--- src/rtl/ram_block_mover.sv ---
// Block copy/fill sequencer for the 8x11-bit two-read/one-write RAM, with memmove-style overlap handling.
// Optional write-back verification through read port 2 is enabled with `define RAM_BLOCK_MOVER_VERIFY_EN.
module ram_block_mover #(
    parameter int DATA_W = 11,
    parameter int ADDR_W = 3
) (
    input  logic              clk,
    input  logic              reset,
    input  logic              start,
    input  logic              mode,
    input  logic [ADDR_W-1:0] src_base,
    input  logic [ADDR_W-1:0] dst_base,
    input  logic [ADDR_W:0]   length,
    input  logic [DATA_W-1:0] fill_value,
    input  logic [DATA_W-1:0] Read_Data_1,
`ifdef RAM_BLOCK_MOVER_VERIFY_EN
    input  logic [DATA_W-1:0] Read_Data_2,
    output logic [ADDR_W-1:0] Read_Address_2,
    output logic              verify_err,
`endif
    output logic [ADDR_W-1:0] Read_Address_1,
    output logic [DATA_W-1:0] Write_Data,
    output logic [ADDR_W-1:0] Write_Address,
    output logic              Write_Enable,
    output logic              busy,
    output logic              done,
    output logic              err
);

    localparam logic [2:0] S_IDLE   = 3'd0;
    localparam logic [2:0] S_READ   = 3'd1;
    localparam logic [2:0] S_WRITE  = 3'd2;
    localparam logic [2:0] S_DONE   = 3'd3;
`ifdef RAM_BLOCK_MOVER_VERIFY_EN
    localparam logic [2:0] S_VERIFY = 3'd4;
`endif

    localparam logic [ADDR_W:0]   DEPTH_L = (ADDR_W+1)'(1) << ADDR_W;
    localparam logic [ADDR_W:0]   ONE_L   = (ADDR_W+1)'(1);
    localparam logic [ADDR_W-1:0] STEP_UP = ADDR_W'(1);

    logic [2:0]        r_state;
    logic              r_mode;
    logic              r_desc;
    logic [ADDR_W-1:0] r_src_ptr;
    logic [ADDR_W-1:0] r_dst_ptr;
    logic [ADDR_W:0]   r_count;
    logic [DATA_W-1:0] r_fill;
    logic [DATA_W-1:0] r_data_q;
    logic              r_err;
`ifdef RAM_BLOCK_MOVER_VERIFY_EN
    logic [ADDR_W-1:0] r_vaddr;
    logic              r_verify_err;
`endif

    logic [ADDR_W-1:0] w_dist;
    logic [ADDR_W:0]   w_len_m1;
    logic              w_valid;
    logic              w_desc;
    logic [ADDR_W-1:0] w_src_start;
    logic [ADDR_W-1:0] w_dst_start;
    logic [ADDR_W-1:0] w_step;
    logic [DATA_W-1:0] w_wr_word;
    logic [2:0]        w_resume;

    // A full-ring copy onto a different base would overwrite its own unread source.
    assign w_dist      = dst_base - src_base;
    assign w_len_m1    = length - ONE_L;
    assign w_valid     = (length != '0) && (length <= DEPTH_L)
                         && !(!mode && (length == DEPTH_L) && (dst_base != src_base));
    assign w_desc      = !mode && (w_dist != '0) && ({1'b0, w_dist} < length);
    assign w_src_start = w_desc ? src_base + w_len_m1[ADDR_W-1:0] : src_base;
    assign w_dst_start = w_desc ? dst_base + w_len_m1[ADDR_W-1:0] : dst_base;
    assign w_step      = r_desc ? '1 : STEP_UP;
    assign w_wr_word   = r_mode ? r_fill : r_data_q;
    assign w_resume    = r_mode ? S_WRITE : S_READ;

    // NOTE: sequential state uses non-blocking assignments only, so every register
    // samples the pre-edge values regardless of statement order.
    always_ff @(posedge clk) begin
        if (!reset) begin
            // NOTE: data_q is cleared too; it is a single datapath register, not a memory array.
            r_state   <= S_IDLE;
            r_mode    <= 1'b0;
            r_desc    <= 1'b0;
            r_src_ptr <= '0;
            r_dst_ptr <= '0;
            r_count   <= '0;
            r_fill    <= '0;
            r_data_q  <= '0;
            r_err     <= 1'b0;
`ifdef RAM_BLOCK_MOVER_VERIFY_EN
            r_vaddr      <= '0;
            r_verify_err <= 1'b0;
`endif
        end else begin
            case (r_state)
                S_IDLE: begin
                    if (start) begin
                        if (w_valid) begin
                            r_mode    <= mode;
                            r_desc    <= w_desc;
                            r_src_ptr <= w_src_start;
                            r_dst_ptr <= w_dst_start;
                            r_count   <= length;
                            r_fill    <= fill_value;
                            r_err     <= 1'b0;
`ifdef RAM_BLOCK_MOVER_VERIFY_EN
                            r_verify_err <= 1'b0;
`endif
                            r_state   <= mode ? S_WRITE : S_READ;
                        end else begin
                            r_err <= 1'b1;
                        end
                    end
                end
                S_READ: begin
                    r_data_q <= Read_Data_1;
                    r_state  <= S_WRITE;
                end
                S_WRITE: begin
                    r_src_ptr <= r_src_ptr + w_step;
                    r_dst_ptr <= r_dst_ptr + w_step;
                    r_count   <= r_count - ONE_L;
`ifdef RAM_BLOCK_MOVER_VERIFY_EN
                    r_vaddr   <= r_dst_ptr;
                    r_state   <= S_VERIFY;
`else
                    r_state   <= (r_count == ONE_L) ? S_DONE : w_resume;
`endif
                end
`ifdef RAM_BLOCK_MOVER_VERIFY_EN
                S_VERIFY: begin
                    if (Read_Data_2 != w_wr_word) begin
                        r_verify_err <= 1'b1;
                    end
                    r_state <= (r_count == '0) ? S_DONE : w_resume;
                end
`endif
                S_DONE:  r_state <= S_IDLE;
                default: r_state <= S_IDLE;
            endcase
        end
    end

    // NOTE: every output gets a default first, so no path through this block infers a latch.
    always_comb begin
        Read_Address_1 = '0;
        Write_Address  = '0;
        Write_Data     = '0;
        Write_Enable   = 1'b0;
        if (r_state == S_READ) begin
            Read_Address_1 = r_src_ptr;
        end
        if (r_state == S_WRITE) begin
            Write_Address = r_dst_ptr;
            Write_Data    = w_wr_word;
            Write_Enable  = reset;
        end
    end

    assign busy = (r_state != S_IDLE);
    assign done = (r_state == S_DONE);
    assign err  = r_err;

`ifdef RAM_BLOCK_MOVER_VERIFY_EN
    assign Read_Address_2 = (r_state == S_VERIFY) ? r_vaddr : '0;
    assign verify_err     = r_verify_err;
`endif

endmodule

--- config.mk ---
export PLATFORM = ihp-sg13g2
export DESIGN_NAME = ram_block_mover
export DESIGN_NICKNAME = d
export VERILOG_FILES = /design/src/rtl/ram_block_mover.sv
export SDC_FILE = /design/constraint.sdc
export NUM_CORES = 1
export LEC_CHECK = 0
export BUFFER_PORTS_ARGS = -buffer_cell sg13g2_buf_4
export CAP_MARGIN = 15
export CORE_MARGIN = 25
export CORE_UTILIZATION = 45
export CTS_CLUSTER_DIAMETER = 80
export CTS_CLUSTER_SIZE = 5
export DETAILED_ROUTE_END_ITERATION = 8
export PLACE_DENSITY = 0.72
export SLEW_MARGIN = 40
export SYNTH_ARGS = -nofsm -noshare
export SYNTH_HDL_FRONTEND = slang
export SYNTH_SLANG_ARGS = --single-unit
--- constraint.sdc ---
create_clock -name clk -period 1.6 [get_ports clk]
set_input_delay 0.16 -clock clk [delete_from_list [all_inputs] [get_ports clk]]
set_output_delay 0.16 -clock clk [all_outputs]
set_load 0.05 [all_outputs]
==> key figures, run 1 <==
Outcome
  • Outcome: finished, final reports clean

Die
  • Number of tap cells added at floorplan: 0
  • Effective utilization at floorplan: 0.473
  • Die Area: between 0.02 and 0.025 sq mm
  • Core ar.: 0.00930 sq mm
  • Horizontal extent of the die: between 100 and 150 microns
  • Std cell rows: 25
  • Die outline height: 149 microns
  • Number of top-level design ports: 57

Placed design
  • Buffers on Ports: 56
  • Final RePlAce weighted congestion: 0.504
  • Post-placement cell count: 427
  • Worst slack at placement: approximately 0.12 ns
  • Cell area reported after detailed placement: approximately 0.0055 sq mm
  • Detailed placement HPWL: 8.36 mm

Logic synthesis
  • Syn Std Cell Area: around 0.0044 sq mm
  • Post-Synthesis Mean Instance Area: between 10 and 15 sq um
  • Dominant cell type by area after synthesis: dfrbpq_1
  • Instance count of the mapped netlist: about 330
  • Compound-gate portion of the synthesized area: 0.211
  • Flip-flop and latch count after synthesis: 37
  • Top-area cell type share of the netlist area: 0.412
  • Post-synth top cells: nand2_1, a21oi_1, dfrbpq_1, o21ai_1, nor2_1
  • Number of unique standard cell types used by synthesis: 31
  • Most common flop cell mapped by yosys: dfrbpq_1
  • Mux share of post-synthesis cell area: 0
  • Main combinational cell family by area after synthesis: simple AND/OR/NAND/NOR gates
  • Share of the yosys chip area belonging to registers: 0.412
  • Share of the synthesized netlist area taken by xor and xnor gates: 0.0396
  • Dominant cell by count in the synthesized netlist: nand2_1
  • Largest cells by area after synthesis: dfrbpq_1, a21oi_1, nand2_1
  • Area fraction in and, or, nand and nor cells after synthesis: 0.282
  • Yosys warns: 1

Timing
  • Number of slew-limit violations in the final report: 0
  • Post-route fraction of the period consumed by the critical path: 0.916
  • Unrepaired setup endpoints after global routing: false
  • FMAX: 0.682 GHz
  • Slew at the pin closest to its max-slew limit: approximately 0.31 ns
  • Max_slew headroom: 0.876
  • Final Hold Vio Count: 0
  • Max-fanout violation count: 0
  • Final-report setup violation count: 0
  • Final WS setup: around 0.13 ns
  • Post-layout minimum cycle time: around 1.5 ns
  • Final sum of negative setup slack: 0 ns
  • Worst clock skew: approximately 0.0065 ns

Worst setup path
  • Worst Setup End Kind: output pin
  • Setup crit start: r_state[0]$_SDFFE_PN0P_
  • Critical register-to-register path endpoint: r_fill[0]$_SDFFE_PN0P_
  • Setup crit start kind: register
  • Critical path peak fanout: 8
  • Worst path arrival time: roughly 1.3 ns
  • Worst EP required: 1.44 ns
  • R2R setup slack: about 0.28 ns
  • Critical Setup Path Class: reg -> out
  • Launch instance of the worst register-to-register path: r_state[1]$_SDFFE_PN0P_
  • Number of cells on the worst reg-to-reg path: 7
  • Capture point of the critical path: Write_Data[5]

Detailed routing
  • Metal4 WL: between 200 and 250 microns
  • Detail-routed via count per cell: between 5 and 6
  • Number of iterations in the first detailed-routing pass: 4
  • Total number of vias: around 2.5k
  • Overall routed net length: 10.1 mm
  • Metal3 wire length: roughly 4.7 mm
  • DRC violation count after routing: 0
  • Wire length per cell: 23.0 microns
  • Initial detailed-routing violation count: 210
  • Antenna violation net count after detailed routing: 0
  • Metal2 layer wirelength in the final routing: approximately 5.2 mm

Clock network
  • Number of clock sinks: 37
  • Clock latency reported for the late side of the worst-skew pair: 0.23 ns
  • Clock root cell: buf_4
  • CTS clock-pin slew for the worst setup and hold paths: 0.05 ns
  • Post-cts gate resize count: 0
  • Cts bufs inserted: 9
  • Max clock buf depth: 2
  • CTS tree: built
  • Total setup buffers inserted after CTS: 0
  • Hold buffer count at CTS: 0
  • H-tree level count: 3

GRT
  • Pin count of the biggest net entering global routing: 9
  • Total routing resource utilization after global routing: 0.0652
  • Via count of the first global-routing pass: about 2.6k
  • Wire length of the first global-routing pass: ~16 mm
  • Overall overflow remaining after global route: 0
  • Number of antenna violations at the first check in global routing: 0

Run
  • Total of max-cap violations: 0

Hold path
  • Kind of path behind the tightest hold check: in -> reg

Layout
  • Multi-input gate area in the final layout: approximately 0.0023 sq mm
  • Antenna fix cells: 0
  • Count of filler cells inserted in the layout: 530
  • Final instance area: around 0.0057 sq mm
  • Area occupied by registers: approximately 0.0018 sq mm
  • Final Non-Filler Cells: about 440
  • Number of nets in the final layout: between 400 and 500
  • Fraction of final layout cells with drive strength greater than 1: 0.171
  • Area added between synthesis and finish: 29.2%

Pwr
  • Static power due to leakage: around 250 nW
  • Pwr per Cell Area: just under 400 mW/mm^2
  • Total Power Consumption: about 2.2 mW
  • Peak supply drop: around 6000 uV
-- cells in the final DEF, fill, tap and decap left out, drive strengths merged --
cell	n
or3	4
and2	8
nor2	22
tiehi	37
buf	93
dfrbpq	37
nand2	63
a21o	3
nor4	7
xnor2	9
inv	17
nand3	6
nand2b	15
a21oi	51
o21ai	33
or2	5
nand4	5
nor2b	3
nor3	7
xor2	3
a22oi	5
and3	1
a221oi	5
-- report_power, final --
part	total (mW)	internal (mW)	switching [mW]
sequential	1.39	1.34	0.0420
combinational	0.420	0.174	0.246
clock	0.439	0.212	0.227
total	2.25	1.73	0.514
-- critical path: stages, from the launching register on --
cell	delay, ns
dfrbpq_1	0.19
inv_1	0.13
nand2_1	0.21
buf_4	0.15
buf_1	0.14
a21oi_1	0.11
buf_4	0.15
-- layout make-up --
cell class                      instances  share of cell area
Timing Repair Buffer                   84               0.182
Tie cell                               37              0.0473
Clock buffer                            9              0.0230
Sequential cell                        37               0.319
Multi-Input combinational cell        255               0.412
Clock inverter                          3             0.00287
Inverter                               14              0.0134
-- how the worst min path moves through the flow --
stage | startpoint | endpoint | slack, ns | cells after the start
6_report | fill_value[8] | r_fill[8]$_SDFFE_PN0P_ | 0.1 | 3
5_1_grt | Read_Data_1[7] | r_data_q[7]$_SDFFE_PN0P_ | 0.08 | 3
4_1_cts | Read_Data_1[7] | r_data_q[7]$_SDFFE_PN0P_ | 0.09 | 3
3_5_place_dp | r_fill[9]$_SDFFE_PN0P_ | r_fill[9]$_SDFFE_PN0P_ | 0.30 | 2
3_3_place_gp | r_fill[6]$_SDFFE_PN0P_ | r_fill[6]$_SDFFE_PN0P_ | 0.29 | 2
2_1_floorplan | Read_Data_1[0] | r_data_q[0]$_SDFFE_PN0P_ | 0.27 | 2
-- layer usage --
layer,track usage,part of all wire,up-vias
Metal1,-,-,1332
Metal3,0.106,0.46,52
Metal2,0.162,0.52,1078
Metal4,0,0.021,0
Metal5,0,0,-
-- through the flow --
step	hold slack, ns	util
floorplan	0.266	-
global placement	0.288	0.595
CTS	0.0868	0.611
finish	0.0964	0.611
detailed placement	0.297	0.595
global route	0.0775	0.611
-- kinds of logic after synthesis --
kind of cell	after synthesis
compound gates	97
xor+xnor	12
buf+inv	33
flops	37
other cells	1
simple gates	146
-- state kept, by name, indices dropped and copies added (netlist names) --
| signal | count |
|---|---|
| r_data_q | 11 |
| r_fill | 11 |
| r_count | 4 |
| r_dst_ptr | 3 |
| r_src_ptr | 3 |
| r_state | 2 |
| err | 1 |
| r_desc | 1 |
| r_mode | 1 |
Power figures use the tool's default switching activity.
==> run 2: changes to the inputs <==
CELL_PAD_IN_SITES_DETAIL_PLACEMENT = 0   (was default)
CELL_PAD_IN_SITES_GLOBAL_PLACEMENT = 1   (was default)
CORE_UTILIZATION = 42   (was 45)
CTS_CLUSTER_SIZE = 6   (was 5)
PLACE_DENSITY = 0.85   (was 0.72)
==> run 2 against run 1 <==
  * Clock-buffer cell count is the same
  * Sequential cell count stayed put
  * Critical path depth shrank 1
  * Largest cell class unchanged
==> key figures, run 2 (synthesized netlist as in run 1, its figures left out) <==
Outcome
  • Outcome: finished, final reports clean

Placed design
  • Buffers on Ports: 56
  • Final RePlAce weighted congestion: roughly 0.5
  • Post-placement cell count: 430
  • Detailed placement HPWL: 8.39 mm

Worst setup path
  • Critical Setup Path Class: reg -> out
  • Critical path peak fanout: 8
  • Critical register-to-register path endpoint: r_fill[5]$_SDFFE_PN0P_
  • Setup crit start kind: register
  • Worst EP required: roughly 1.4 ns
  • Worst Setup End Kind: output pin
  • Number of cells on the worst reg-to-reg path: 7
  • Launch instance of the worst register-to-register path: r_state[1]$_SDFFE_PN0P_
  • Worst path arrival time: around 1.3 ns
  • R2R setup slack: between 0.2 and 0.3 ns

Layout
  • Layout Utilization: 0.569
  • Number of nets in the final layout: 477
  • Biggest regs: r_data_q: 11 flops, r_fill: 11 flops, r_count: 4 flops
  • Fraction of final layout cells with drive strength greater than 1: 0.165
  • Commonest non-fill, non-tap cell in the layout: buf_4
  • Leading cell types in the layout, fill and taps excluded: buf_4, nand2_1, a21oi_1
  • Final Non-Filler Cells: 442
  • Antenna fix cells: 0
  • Count of filler cells inserted in the layout: a little over 600
  • Area added between synthesis and finish: 29.4%

Timing
  • Max-fanout violation count: 0
  • Final Hold Vio Count: 0
  • Slew at the pin closest to its max-slew limit: 0.355 ns
  • Final-report setup violation count: 0
  • Number of slew-limit violations in the final report: 0
  • Final sum of negative setup slack: 0 ns
  • Unrepaired setup endpoints after global routing: false
  • Post-layout minimum cycle time: ~1.4 ns
  • FMAX: around 0.7 GHz
  • Worst clock skew: 0.00883 ns
  • Post-route fraction of the period consumed by the critical path: 0.901
  • Max_slew headroom: 0.858

Detailed routing
  • Metal4 WL: roughly 110 microns
  • Wire length per cell: roughly 23 microns
  • Total number of vias: around 2.5k
  • Number of iterations in the first detailed-routing pass: 4
  • Antenna violation net count after detailed routing: 0
  • Overall routed net length: about 10 mm
  • Metal3 wire length: ~4.7 mm
  • DRC violation count after routing: 0
  • Initial detailed-routing violation count: around 130
  • Metal2 layer wirelength in the final routing: roughly 5.4 mm
  • Detail-routed via count per cell: roughly 5.6

Clock network
  • Clock latency reported for the late side of the worst-skew pair: about 0.23 ns
  • CTS clock-pin slew for the worst setup and hold paths: approximately 0.04 ns
  • Hold buffer count at CTS: 0
  • CTS tree: built
  • Total setup buffers inserted after CTS: 0
  • Post-cts gate resize count: 0
  • Cts bufs inserted: 9
  • Max clock buf depth: 2
  • Number of clock sinks: 37
  • H-tree level count: 3
  • Clock root cell: buf_4

Die
  • Die outline height: 152 microns
  • Number of tap cells added at floorplan: 0
  • Die Area: 0.0232 sq mm
  • Effective utilization at floorplan: 0.440
  • Std cell rows: 26
  • Horizontal extent of the die: 152 microns
  • Core ar.: between 0.01 and 0.015 sq mm
  • Number of top-level design ports: 57

GRT
  • Number of antenna violations at the first check in global routing: 0
  • Pin count of the biggest net entering global routing: 9
  • Overall overflow remaining after global route: 0
  • Via count of the first global-routing pass: ~2.6k
  • Wire length of the first global-routing pass: approximately 16 mm
  • Total routing resource utilization after global routing: 0.0610

Hold path
  • Kind of path behind the tightest hold check: in -> reg
  • Hold Path Stages: 3
  • Worst hold path startpoint: Read_Data_1[4]
  • Worst Hold Path EP: r_data_q[4]$_SDFFE_PN0P_

Pwr
  • Pwr per Cell Area: around 390 mW/mm^2
  • Total Power Consumption: roughly 2.2 mW
  • Peak supply drop: between 7000 and 8000 uV
  • Static power due to leakage: slightly below 300 nW

Run
  • Total of max-cap violations: 0
[run 2: changes by cell type in the layout (fill, tap and decap cells not counted), sizes merged]
cell  previous run  this run
buf             93        96
[run 2: how the worst max path moves through the flow]
stage,start,to,slack (ns),depth (start not counted)
detailed placement,dst_base[1],r_src_ptr[2]$_SDFFE_PN0P_,0.06,8
finish,r_state[1]$_SDFFE_PN0P_,Write_Data[6],0.16,5
global placement,dst_base[1],r_src_ptr[2]$_SDFFE_PN0P_,0.07,8
floorplan,r_state[0]$_SDFFE_PN0P_,Write_Data[2],0.34,6
global route,r_state[1]$_SDFFE_PN0P_,Write_Data[6],0.007,5
CTS,r_state[1]$_SDFFE_PN0P_,Write_Data[6],0.12,5
[run 2: per-stage QoR]
step	instance area, sq um	hold slack (ns)	worst slack [ns]
floorplan	4660	0.266	0.344
global placement	5540	0.289	0.0720
detailed placement	5540	0.293	0.0583
CTS	5690	0.0903	0.123
global route	5690	0.0813	0.00672
finish	5690	0.0999	0.158
[run 2: worst max-delay path, cell delays in order, from the launching register on]
cell,delay [ns]
dfrbpq_1,0.26
nand2_1,0.23
buf_1,0.19
buf_1,0.14
a21oi_1,0.09
buf_4,0.14
[run 2: power breakdown]
group	switching [mW]	internal [mW]	total, mW
sequential	0.0422	1.35	1.39
combinational	0.249	0.172	0.421
clock	0.217	0.212	0.429
[run 2: final cells by class]
cell class              count  area (sq um)  share of cell area
repair buffers             87          1040               0.183
inverters                  14          76.2              0.0134
flip-flops and latches     37          1810               0.319
multi-input cells         255          2340               0.412
clock inverters             3          16.3             0.00287
clock buffers               9           131              0.0230
tie cells                  37           269              0.0472
[run 2: per-layer routing]
metal	track usage	part of all wire	vias to the layer above
Metal2	0.148	0.53	1099
Metal5	0	0	-
Metal3	0.101	0.46	29
Metal1	-	-	1341
Metal4	0	0.010	0
==> run 3: changes to the inputs <==
CTS_CLUSTER_SIZE = default   (was 6)
clock period = 1.65 ns   (was 1.6 ns; I/O delays follow)
==> run 3 against run 2 <==
  * Largest cell class unchanged
  * Critical endpoint is now Write_Data[1]
  * Global-route usage is essentially flat
  * Sequential share of layout area rose by 0.15 points
  * Non-clock buffer count fell by 4
==> key figures, run 3 (synthesized netlist as in run 1, its figures left out) <==
Hold path
  • Kind of path behind the tightest hold check: in -> reg
  • Worst hold path startpoint: Read_Data_1[5]

Die
  • Die outline height: approximately 150 microns
  • Std cell rows: 26
  • Horizontal extent of the die: 152 microns
  • Core ar.: about 0.010 sq mm
  • Die Area: 0.0232 sq mm
  • Number of tap cells added at floorplan: 0
  • Number of top-level design ports: 57
  • Effective utilization at floorplan: 0.440

Worst setup path
  • Library cell appearing most often on the critical path: buf_1
  • Largest stage delay on the critical path: ~0.19 ns
  • Setup crit start: r_state[0]$_SDFFE_PN0P_
  • Setup crit start kind: register
  • Slowest cell on the critical path: dfrbpq_1
  • Critical path peak fanout: 7
  • Critical path's top delay family: buffers and inverters
  • Critical Setup Path Class: reg -> out
  • Worst EP required: ~1.5 ns
  • Critical path buffers and inverters: 4
  • Launch instance of the worst register-to-register path: r_state[1]$_SDFFE_PN0P_
  • Ordered list of cells on the worst path: inv_1, nand2_1, buf_1, buf_1, a21oi_1, buf_4
  • Worst path arrival time: 1.24 ns
  • Worst Setup End Kind: output pin

Layout
  • Multi-input gate area in the final layout: between 0.002 and 0.0025 sq mm
  • Area occupied by registers: around 0.0018 sq mm
  • Count of filler cells inserted in the layout: between 500 and 600
  • Biggest regs: r_data_q: 11 flops, r_fill: 11 flops, r_count: 4 flops
  • Antenna fix cells: 0
  • Leading cell types in the layout, fill and taps excluded: buf_4, nand2_1, a21oi_1
  • Commonest non-fill, non-tap cell in the layout: buf_4
  • Number of nets in the final layout: around 470
  • Fraction of final layout cells with drive strength greater than 1: 0.169
  • Final Non-Filler Cells: 438
  • Area added between synthesis and finish: 28.8%

Timing
  • Final sum of negative setup slack: 0 ns
  • FMAX: 0.713 GHz
  • Post-route fraction of the period consumed by the critical path: 0.850
  • Post-layout minimum cycle time: between 1 and 1.5 ns
  • Slew at the pin closest to its max-slew limit: 0.379 ns
  • Worst clock skew: 0.00588 ns
  • Number of slew-limit violations in the final report: 0
  • Final Hold Vio Count: 0
  • Unrepaired setup endpoints after global routing: false
  • Max-fanout violation count: 0
  • Final-report setup violation count: 0
  • Max_slew headroom: 0.849

GRT
  • Wire length of the first global-routing pass: approximately 16 mm
  • Metal3 Track Usage GR: 0.102
  • Overall overflow remaining after global route: 0
  • Via count of the first global-routing pass: 2579
  • Metal4 routing resource usage after global routing: 0
  • Metal2 Track Usage GR: 0.147
  • Number of antenna violations at the first check in global routing: 0
  • Total routing resource utilization after global routing: 0.0612
  • Busiest layer in global routing: Metal2
  • Pin count of the biggest net entering global routing: 9

Pwr
  • Peak supply drop: between 4000 and 5000 uV
  • Total Power Consumption: 2.16 mW
  • Static power due to leakage: between 200 and 300 nW
  • Pwr per Cell Area: about 380 mW/mm^2

Clock network
  • CTS clock-pin slew for the worst setup and hold paths: 0.04 ns
  • Max clock buf depth: 2
  • Clock latency reported for the late side of the worst-skew pair: around 0.22 ns
  • Hold buffer count at CTS: 0
  • Cts bufs inserted: 9
  • Clock root cell: buf_4
  • CTS tree: built
  • Post-cts gate resize count: 0
  • Total setup buffers inserted after CTS: 0
  • Number of clock sinks: 37
  • H-tree level count: 3

Placed design
  • Buffers on Ports: 56
  • Detailed placement HPWL: roughly 8.5 mm
  • Final RePlAce weighted congestion: ~0.49
  • Post-placement cell count: roughly 430

Detailed routing
  • Wire length per cell: roughly 23 microns
  • Antenna violation net count after detailed routing: 0
  • Total number of vias: approximately 2.4k
  • DRC violation count after routing: 0
  • Overall routed net length: between 10 and 15 mm
  • Initial detailed-routing violation count: 190
  • Detail-routed via count per cell: between 5 and 6
  • Number of iterations in the first detailed-routing pass: 5

Outcome
  • Outcome: finished, final reports clean

Run
  • Total of max-cap violations: 0
run 3: final timing paths:
check                             end  slack (ns)  depth (start not counted)
min reg2reg    r_fill[6]$_SDFFE_PN0P_        0.30                          2
max                     Write_Data[1]        0.25                          6
min          r_data_q[5]$_SDFFE_PN0P_        0.11                          3
max reg2reg    r_fill[0]$_SDFFE_PN0P_        0.42                          7
run 3: area by class of cell:
| type | count | share of cell area |
|---|---|---|
| clock inverters | 3 | 0.00288 |
| tie cells | 37 | 0.0474 |
| flip-flops and latches | 37 | 0.320 |
| clock buffers | 9 | 0.0231 |
| inverters | 14 | 0.0135 |
| repair buffers | 83 | 0.179 |
| multi-input cells | 255 | 0.414 |
run 3: per-stage QoR:
step | instance area (sq um) | setup slack, ns | utilization | hold slack (ns)
finish | 5660 | 0.248 | 0.566 | 0.111
CTS | 5660 | 0.228 | 0.566 | 0.0989
floorplan | 4660 | 0.389 | - | 0.271
global route | 5660 | 0.121 | 0.566 | 0.0899
detailed placement | 5510 | 0.0682 | 0.551 | 0.294
global placement | 5510 | 0.0980 | 0.551 | 0.287
run 3: tightest hold or removal path, stage by stage:
cell	delay, ns
buf_4	0.06
nand2_1	0.03
a21oi_1	0.05
run 3: per-layer routing:
layer	wire [microns]	vias to the layer above
Metal1	-	1329
Metal2	5330	1067
Metal3	4670	33
Metal4	176	0
Metal5	0	-
run 3: where the power goes:
| part | switching (mW) | internal (mW) |
|---|---|---|
| Combinational | 0.242 | 0.165 |
| Sequential | 0.0382 | 1.30 |
| Clock | 0.208 | 0.205 |
| Total | 0.488 | 1.68 |
